<file path="config.mk">
export PLATFORM = ihp-sg13g2
export DESIGN_NAME = wb_regfile_flat
export DESIGN_NICKNAME = d
export VERILOG_FILES = /design/src/rtl/wb_regfile_pkg.sv /design/src/rtl/wb_regfile_if.sv /design/src/rtl/wb_regfile_wb_mux.sv /design/src/rtl/wb_regfile.sv /design/src/flat_wrapper.sv
export SDC_FILE = /design/constraint.sdc
export NUM_CORES = 2
export LEC_CHECK = 0
export BUFFER_PORTS_ARGS = -buffer_cell sg13g2_buf_2
export CAP_MARGIN = 40
export CORE_UTILIZATION = 45
export DETAILED_ROUTE_END_ITERATION = 10
export GPL_TIMING_DRIVEN = 1
export PLACE_DENSITY = 0.75
export SYNTH_ARGS = -nofsm -noshare
export SYNTH_HDL_FRONTEND = slang
export SYNTH_HIERARCHICAL = 1
export SYNTH_SLANG_ARGS = --single-unit
</file>
<file path="constraint.sdc">
create_clock -name CLK -period 9.65 [get_ports CLK]
set_input_delay 0.4825 -clock CLK [delete_from_list [all_inputs] [get_ports CLK]]
set_output_delay 0.4825 -clock CLK [all_outputs]
set_load 0.01 [all_outputs]
</file>
<file path="src/rtl/wb_regfile_pkg.sv">
// Shared constants and types for the writeback / register-file block.
package wb_regfile_pkg;

   // Architectural register count; the top index is the PC and has no storage.
   localparam int REG_COUNT   = 16;
   localparam int STORED_REGS = REG_COUNT - 1;

   // Register index that aliases the program counter (reads return PC+8).
   localparam logic [3:0] PC_IDX = 4'hF;

   // Writeback source select encodings.
   typedef enum logic {
      WB_ALU = 1'b0,
      WB_MEM = 1'b1
   } wb_sel_e;

   // True when an index refers to the PC alias rather than a stored register.
   function automatic logic is_pc(input logic [3:0] idx);
      return (idx == PC_IDX);
   endfunction

endpackage

</file>
<file path="src/rtl/wb_regfile_if.sv">
// Bus bundle between the MEM/WB pipe, decode stage and the register file.
// Signal suffixes are from the register file's point of view.
interface wb_regfile_if #(parameter int N = 32);

   logic [N-1:0] ReadData_i;
   logic [N-1:0] AluResult_i;
   logic         WBSelect_i;
   logic         RF_WE_i;
   logic [3:0]   A3_i;
   logic [3:0]   A1_i;
   logic [3:0]   A2_i;
   logic [N-1:0] PC8_i;
   logic [N-1:0] RD1_o;
   logic [N-1:0] RD2_o;
   logic [N-1:0] WD3_o;
   logic [N-1:0] WBCount_o;

   // Pipeline / decode side: drives requests, observes results.
   modport master (
      output ReadData_i, AluResult_i, WBSelect_i, RF_WE_i,
      output A3_i, A1_i, A2_i, PC8_i,
      input  RD1_o, RD2_o, WD3_o, WBCount_o
   );

   // Register-file side.
   modport slave (
      input  ReadData_i, AluResult_i, WBSelect_i, RF_WE_i,
      input  A3_i, A1_i, A2_i, PC8_i,
      output RD1_o, RD2_o, WD3_o, WBCount_o
   );

endinterface

</file>
<file path="src/rtl/wb_regfile_wb_mux.sv">
// Writeback source selector: memory load data or ALU result.
module wb_mux
   import wb_regfile_pkg::*;
#(
   parameter int N = 32
) (
   input  logic [N-1:0] ReadData_i,
   input  logic [N-1:0] AluResult_i,
   input  logic         WBSelect_i,
   output logic [N-1:0] WD3_o
);

   // Pure combinational select, deliberately independent of the write enable.
   always_comb begin
      WD3_o = AluResult_i;
      if (WBSelect_i == WB_MEM) begin
         WD3_o = ReadData_i;
      end
   end

endmodule

</file>
<file path="src/rtl/wb_regfile.sv">
// 15-entry register file with PC alias at index 15, write-to-read bypass
// on both read ports and a saturating count of committed writes.
module wb_regfile
   import wb_regfile_pkg::*;
#(
   parameter int N = 32
) (
   input  logic         CLK,
   input  logic         RST,
   wb_regfile_if.slave  bus
);

   logic [N-1:0] wd3;
   logic         we_commit;
   logic [N-1:0] rf_rd [REG_COUNT];
   logic [3:0]   rd_addr [2];
   logic [N-1:0] rd_data [2];
   logic [N-1:0] cnt_q;
   logic [N-1:0] cnt_d;

   wb_mux #(.N(N)) u_wb_mux (
      .ReadData_i  (bus.ReadData_i),
      .AluResult_i (bus.AluResult_i),
      .WBSelect_i  (bus.WBSelect_i),
      .WD3_o       (wd3)
   );

   assign bus.WD3_o = wd3;

   // A write only commits for a stored register; index 15 is silently dropped.
   assign we_commit = bus.RF_WE_i && !is_pc(bus.A3_i);

   genvar gi;
   generate
      for (gi = 0; gi < STORED_REGS; gi++) begin : g_reg
         logic [N-1:0] reg_q;
         logic [N-1:0] reg_d;

         assign reg_d = (we_commit && (bus.A3_i == 4'(gi))) ? wd3 : reg_q;

         // Register storage, cleared immediately by reset.
         always_ff @(posedge CLK or posedge RST) begin
            if (RST) begin
               reg_q <= '0;
            end else begin
               reg_q <= reg_d;
            end
         end

         assign rf_rd[gi] = reg_q;
      end
   endgenerate

   // Index 15 has no storage; the read path substitutes PC+8 before this is used.
   assign rf_rd[REG_COUNT-1] = '0;

   assign rd_addr[0] = bus.A1_i;
   assign rd_addr[1] = bus.A2_i;

   generate
      for (gi = 0; gi < 2; gi++) begin : g_rd
         logic [N-1:0] rd_val;

         // Read port: PC alias first, then same-cycle bypass, then storage.
         // Bypass is suppressed during reset so reads show the cleared state.
         always_comb begin
            rd_val = rf_rd[rd_addr[gi]];
            if (is_pc(rd_addr[gi])) begin
               rd_val = bus.PC8_i;
            end else if (!RST && we_commit && (rd_addr[gi] == bus.A3_i)) begin
               rd_val = wd3;
            end
         end

         assign rd_data[gi] = rd_val;
      end
   endgenerate

   assign bus.RD1_o = rd_data[0];
   assign bus.RD2_o = rd_data[1];

   // Committed-write counter, holding at all-ones instead of wrapping.
   always_comb begin
      cnt_d = cnt_q;
      if (we_commit && (cnt_q != '1)) begin
         cnt_d = cnt_q + 1'b1;
      end
   end

   // Counter state register.
   always_ff @(posedge CLK or posedge RST) begin
      if (RST) begin
         cnt_q <= '0;
      end else begin
         cnt_q <= cnt_d;
      end
   end

   assign bus.WBCount_o = cnt_q;

endmodule

</file>
<file path="src/flat_wrapper.sv">
// flat-port wrapper written by rule: the top's interface ports become plain ports
module wb_regfile_flat import wb_regfile_pkg::*;
#(
   parameter int N = 32
)
  (CLK, RST, bus_ReadData_i, bus_AluResult_i, bus_WBSelect_i, bus_RF_WE_i, bus_A3_i, bus_A1_i, bus_A2_i, bus_PC8_i, bus_RD1_o, bus_RD2_o, bus_WD3_o, bus_WBCount_o);
  wb_regfile_if #(.N(N)) bus_i ();
  input  logic CLK;
  input  logic RST;
  input wire logic [$bits(bus_i.ReadData_i)-1:0] bus_ReadData_i;
  input wire logic [$bits(bus_i.AluResult_i)-1:0] bus_AluResult_i;
  input wire logic [$bits(bus_i.WBSelect_i)-1:0] bus_WBSelect_i;
  input wire logic [$bits(bus_i.RF_WE_i)-1:0] bus_RF_WE_i;
  input wire logic [$bits(bus_i.A3_i)-1:0] bus_A3_i;
  input wire logic [$bits(bus_i.A1_i)-1:0] bus_A1_i;
  input wire logic [$bits(bus_i.A2_i)-1:0] bus_A2_i;
  input wire logic [$bits(bus_i.PC8_i)-1:0] bus_PC8_i;
  output wire logic [$bits(bus_i.RD1_o)-1:0] bus_RD1_o;
  output wire logic [$bits(bus_i.RD2_o)-1:0] bus_RD2_o;
  output wire logic [$bits(bus_i.WD3_o)-1:0] bus_WD3_o;
  output wire logic [$bits(bus_i.WBCount_o)-1:0] bus_WBCount_o;
  assign bus_i.ReadData_i = bus_ReadData_i;
  assign bus_i.AluResult_i = bus_AluResult_i;
  assign bus_i.WBSelect_i = bus_WBSelect_i;
  assign bus_i.RF_WE_i = bus_RF_WE_i;
  assign bus_i.A3_i = bus_A3_i;
  assign bus_i.A1_i = bus_A1_i;
  assign bus_i.A2_i = bus_A2_i;
  assign bus_i.PC8_i = bus_PC8_i;
  assign bus_RD1_o = bus_i.RD1_o;
  assign bus_RD2_o = bus_i.RD2_o;
  assign bus_WD3_o = bus_i.WD3_o;
  assign bus_WBCount_o = bus_i.WBCount_o;
  wb_regfile #(.N(N)) u_core (.CLK(CLK), .RST(RST), .bus(bus_i));
endmodule
</file>
==> flow_metrics.env <==
export IMPL_run_status="finished with violations"
export IMPL_violations="max-fanout violations"
export IMPL_detail_route_drc_violations=0
export IMPL_chipWidth_um=375
export IMPL_max_vdd_ir_drop_v=0.00227
export IMPL_antenna_found_initial=0
export IMPL_fraction_of_layout_cells_with_a_size_suffix_above_1=0.130
export IMPL_floorplan_rows=89
export IMPL_crit_path_start_kind="primary input"
export IMPL_synthesized_netlist_net_count=2267
export IMPL_critical_path_top_delay_family="buffers and inverters"
export IMPL_clock_path_buffers=3
export IMPL_ys_warn_count=5
export IMPL_port_buffers=239
export IMPL_syn_to_final_growth_pct=10.9
export IMPL_cts_hold_buf=0
export IMPL_gp_congestion=0.557
export IMPL_cpMostUsedCell="buf_1"
export IMPL_layout_commonest_cell="mux2_1"
export IMPL_mostFrequentLayoutCells="mux2_1 (620), dfrbpq_1 (512), buf_1 (377)"
export IMPL_well_tap_count=0
export IMPL_tritoncts_num_sinks=512
export IMPL_drv_fanout=1
export IMPL_worst_skew_pair_late_latency_ps=320
export IMPL_clk_root_buffer_cell="buf_16"
export IMPL_clock_tree_from_tritoncts="built"
export IMPL_max_fo_critical_path=8
export IMPL_cp_arrival_ps=3200
export IMPL_global_route_overflow_total=0
export IMPL_fp_dieArea_mm2=0.141
export IMPL_cts_repair_timing_setup_buffer_count=0
export IMPL_drt_pass1_iter_count=5
export IMPL_worst_clock_skew_ps=2.18
export IMPL_timing_hold_worst_class="reg2reg"
export IMPL_wl_um=122000
export IMPL_min_period_over_period=0.381
export IMPL_die_h_um=375
export IMPL_ys_ff_latch=512
export IMPL_final_antenna_net_count=0
export IMPL_cp_slowest_cell="buf_1"
export IMPL_cts_buffers_inserted=81
export IMPL_core_area_mm2=0.114
export IMPL_routed_via_count=20440
export IMPL_max_slew_margin_rel=0.593
export IMPL_route_detailed_wl_per_inst_um=47.4
export IMPL_dpl_hpwl_um=92400
export IMPL_grt_first_pass_wirelength_um=178000
export IMPL_report_final_hold_viol_count=0
export IMPL_pin_count_of_the_biggest_net_entering_global_routing=17
export IMPL_cell_breakdown_of_the_critical_path="buf_2 > buf_1 > buf_1 > buf_1 > buf_1 > buf_1 > buf_1 > mux4_1 > a221oi_1 > o21ai_1 > buf_2"
export IMPL_cp_required_ps=9170
export IMPL_detailedRoute_firstIterationViolations=1396
export IMPL_postSynthCellCount=2155
export IMPL_path_buf_inv=8
export IMPL_cts_repair_resized=0
export IMPL_setup_viol=0
export IMPL_synthesis_area_mm2=0.0520
export IMPL_num_nets_final=2687
export IMPL_finalCriticalPeriod_ps=3680
export IMPL_cp_slowest_stage_delay_ps=350
export IMPL_final_fill_count=5924
export IMPL_powerDensity_mw_per_mm2=116
export IMPL_grt_total_usage=0.110
export IMPL_cts_max_level=4
export IMPL_slew_at_the_pin_closest_to_its_max_slew_limit_ps=1020
export IMPL_vias_per_cell=7.94
export IMPL_clock_fmax_ghz=0.272
export IMPL_rsz0062_at_grt="false"
export IMPL_grt_pass1_vias=21330
export IMPL_clkSlewWorstSetupHoldPaths_ps=20
export IMPL_yosysUniqueCellTypes=35
export IMPL_syn_avg_cell_area_um2=24.1
export IMPL_synth_sequential_area_ratio=0.482
export IMPL_timing_final_max_slew_violations=0
export IMPL_static_leakage_power_nw=3970
export IMPL_power_mw=6.68
export IMPL_fin_setup_tns_ps=0
export IMPL_antenna_diode_count=0
export IMPL_num_io_pins=240
export IMPL_max_cap_violations=0
export IMPL_initial_standard_cell_utilization_of_the_core=0.455
export IMPL_end_kind="output pin"
export IMPL_timing_worst_setup_path_type="in2out"
cells by family (layout without fill, tap and decap cells):
kind of cell	after synthesis	after routing	synth area share
buffers and inverters	295	713	0.0577
multiplexers	801	801	0.348
XOR/XNOR	31	31	0.00865
AND/OR/NAND/NOR	255	255	0.0446
flip-flops	512	512	0.482
AO/OA/AOI/OAI	261	261	0.0584
Yosys cell counts:
| master | n | share of area |
|---|---|---|
| nor2_2 | 2 | 0.00042 |
| mux2_2 | 2 | 0.00077 |
| dfrbpq_1 | 512 | 0.48 |
| nand2_2 | 1 | 0.00021 |
| o21ai_1 | 78 | 0.014 |
| buf_8 | 17 | 0.0077 |
| nor3_1 | 43 | 0.0075 |
| or2_1 | 2 | 0.00035 |
| and4_2 | 1 | 0.00031 |
| nand2_1 | 27 | 0.0038 |
| nor2_1 | 70 | 0.0098 |
| nand2b_1 | 24 | 0.0042 |
| a21o_1 | 1 | 0.00024 |
| xor2_1 | 6 | 0.0017 |
| nand3_1 | 13 | 0.0023 |
| nand4_1 | 13 | 0.0027 |
| and2_1 | 3 | 0.00052 |
| nor4_2 | 2 | 0.00084 |
| inv_1 | 16 | 0.0017 |
| buf_2 | 83 | 0.014 |
| nand3b_1 | 1 | 0.00024 |
| xnor2_1 | 25 | 0.0070 |
| a21oi_1 | 5 | 0.00087 |
| mux4_1 | 179 | 0.13 |
| a22oi_1 | 82 | 0.017 |
| buf_1 | 133 | 0.019 |
| nor2b_1 | 22 | 0.0038 |
| buf_16 | 4 | 0.0035 |
| nor3_2 | 6 | 0.0019 |
| and3_1 | 3 | 0.00073 |
| a221oi_1 | 95 | 0.027 |
| buf_4 | 42 | 0.012 |
| mux2_1 | 620 | 0.22 |
| and4_1 | 6 | 0.0017 |
| nor4_1 | 16 | 0.0034 |
power breakdown:
group / switching (mW) / internal, mW
logic: 0.401 / 0.602
registers: 0.275 / 3.53
clock network: 0.644 / 1.22
sequential cells by signal, summed over array words and instances, names as in the netlist:
register	count
u_core/bus.WBCount_o	32
u_core/g.reg_q	480
per-stage QoR:
stage / area [µm²] / std cells / hold slack, ps / setup WS, ps / util
after floorplan: 52000 / 2155 / 294 / 362 / -
after global placement: 54000 / 2492 / 280 / 6080 / 0.473
after detailed placement: 54000 / 2492 / 288 / 5990 / 0.473
after CTS: 57700 / 2573 / 296 / 6000 / 0.505
after global routing: 57700 / 2573 / 304 / 5850 / 0.505
final: 57700 / 2573 / 289 / 5970 / 0.505
path summary, 6_finish.rpt:
path | from | endpoint | slack (ps) | depth (start not counted)
setup / recovery | bus_A2_i[0] | bus_RD2_o[3] | 5970 | 11
hold / removal | u_core/bus.WBCount_o[9] | u_core/bus.WBCount_o[9] | 290 | 1
setup reg to reg | u_core/bus.WBCount_o[26] | u_core/bus.WBCount_o[11] | 7820 | 6
hold reg to reg | u_core/bus.WBCount_o[9] | u_core/bus.WBCount_o[9] | 290 | 1
max in group asynchronous | RST | u_core/g_reg[0].reg_q[0] | 7030 | 10
min in group asynchronous | RST | u_core/g_reg[6].reg_q[9] | 520 | 2
area by class of cell:
class	count	area [µm²]	area share
Inverter	16	87.1	0.00151
Clock buffer	81	3670	0.0637
Sequential cell	512	25100	0.435
Multi-Input combinational cell	1348	23900	0.415
Timing Repair Buffer	616	4900	0.0851
worst register-to-register path: cells and delay by family, from the launching register on:
kind	cells	stage delay (ps)
buf+inv	1	210
flops	1	230
simple gates	4	1170
xor+xnor	1	90
routing by layer:
metal,vias up,GRT usage,wire length [µm]
Metal1,9637,-,-
Metal3,645,0.182,56500
Metal2,10141,0.259,60500
Metal4,17,0.00488,4640
Metal5,-,0.000842,324
No activity file was read; power rests on OpenSTA's default activity.
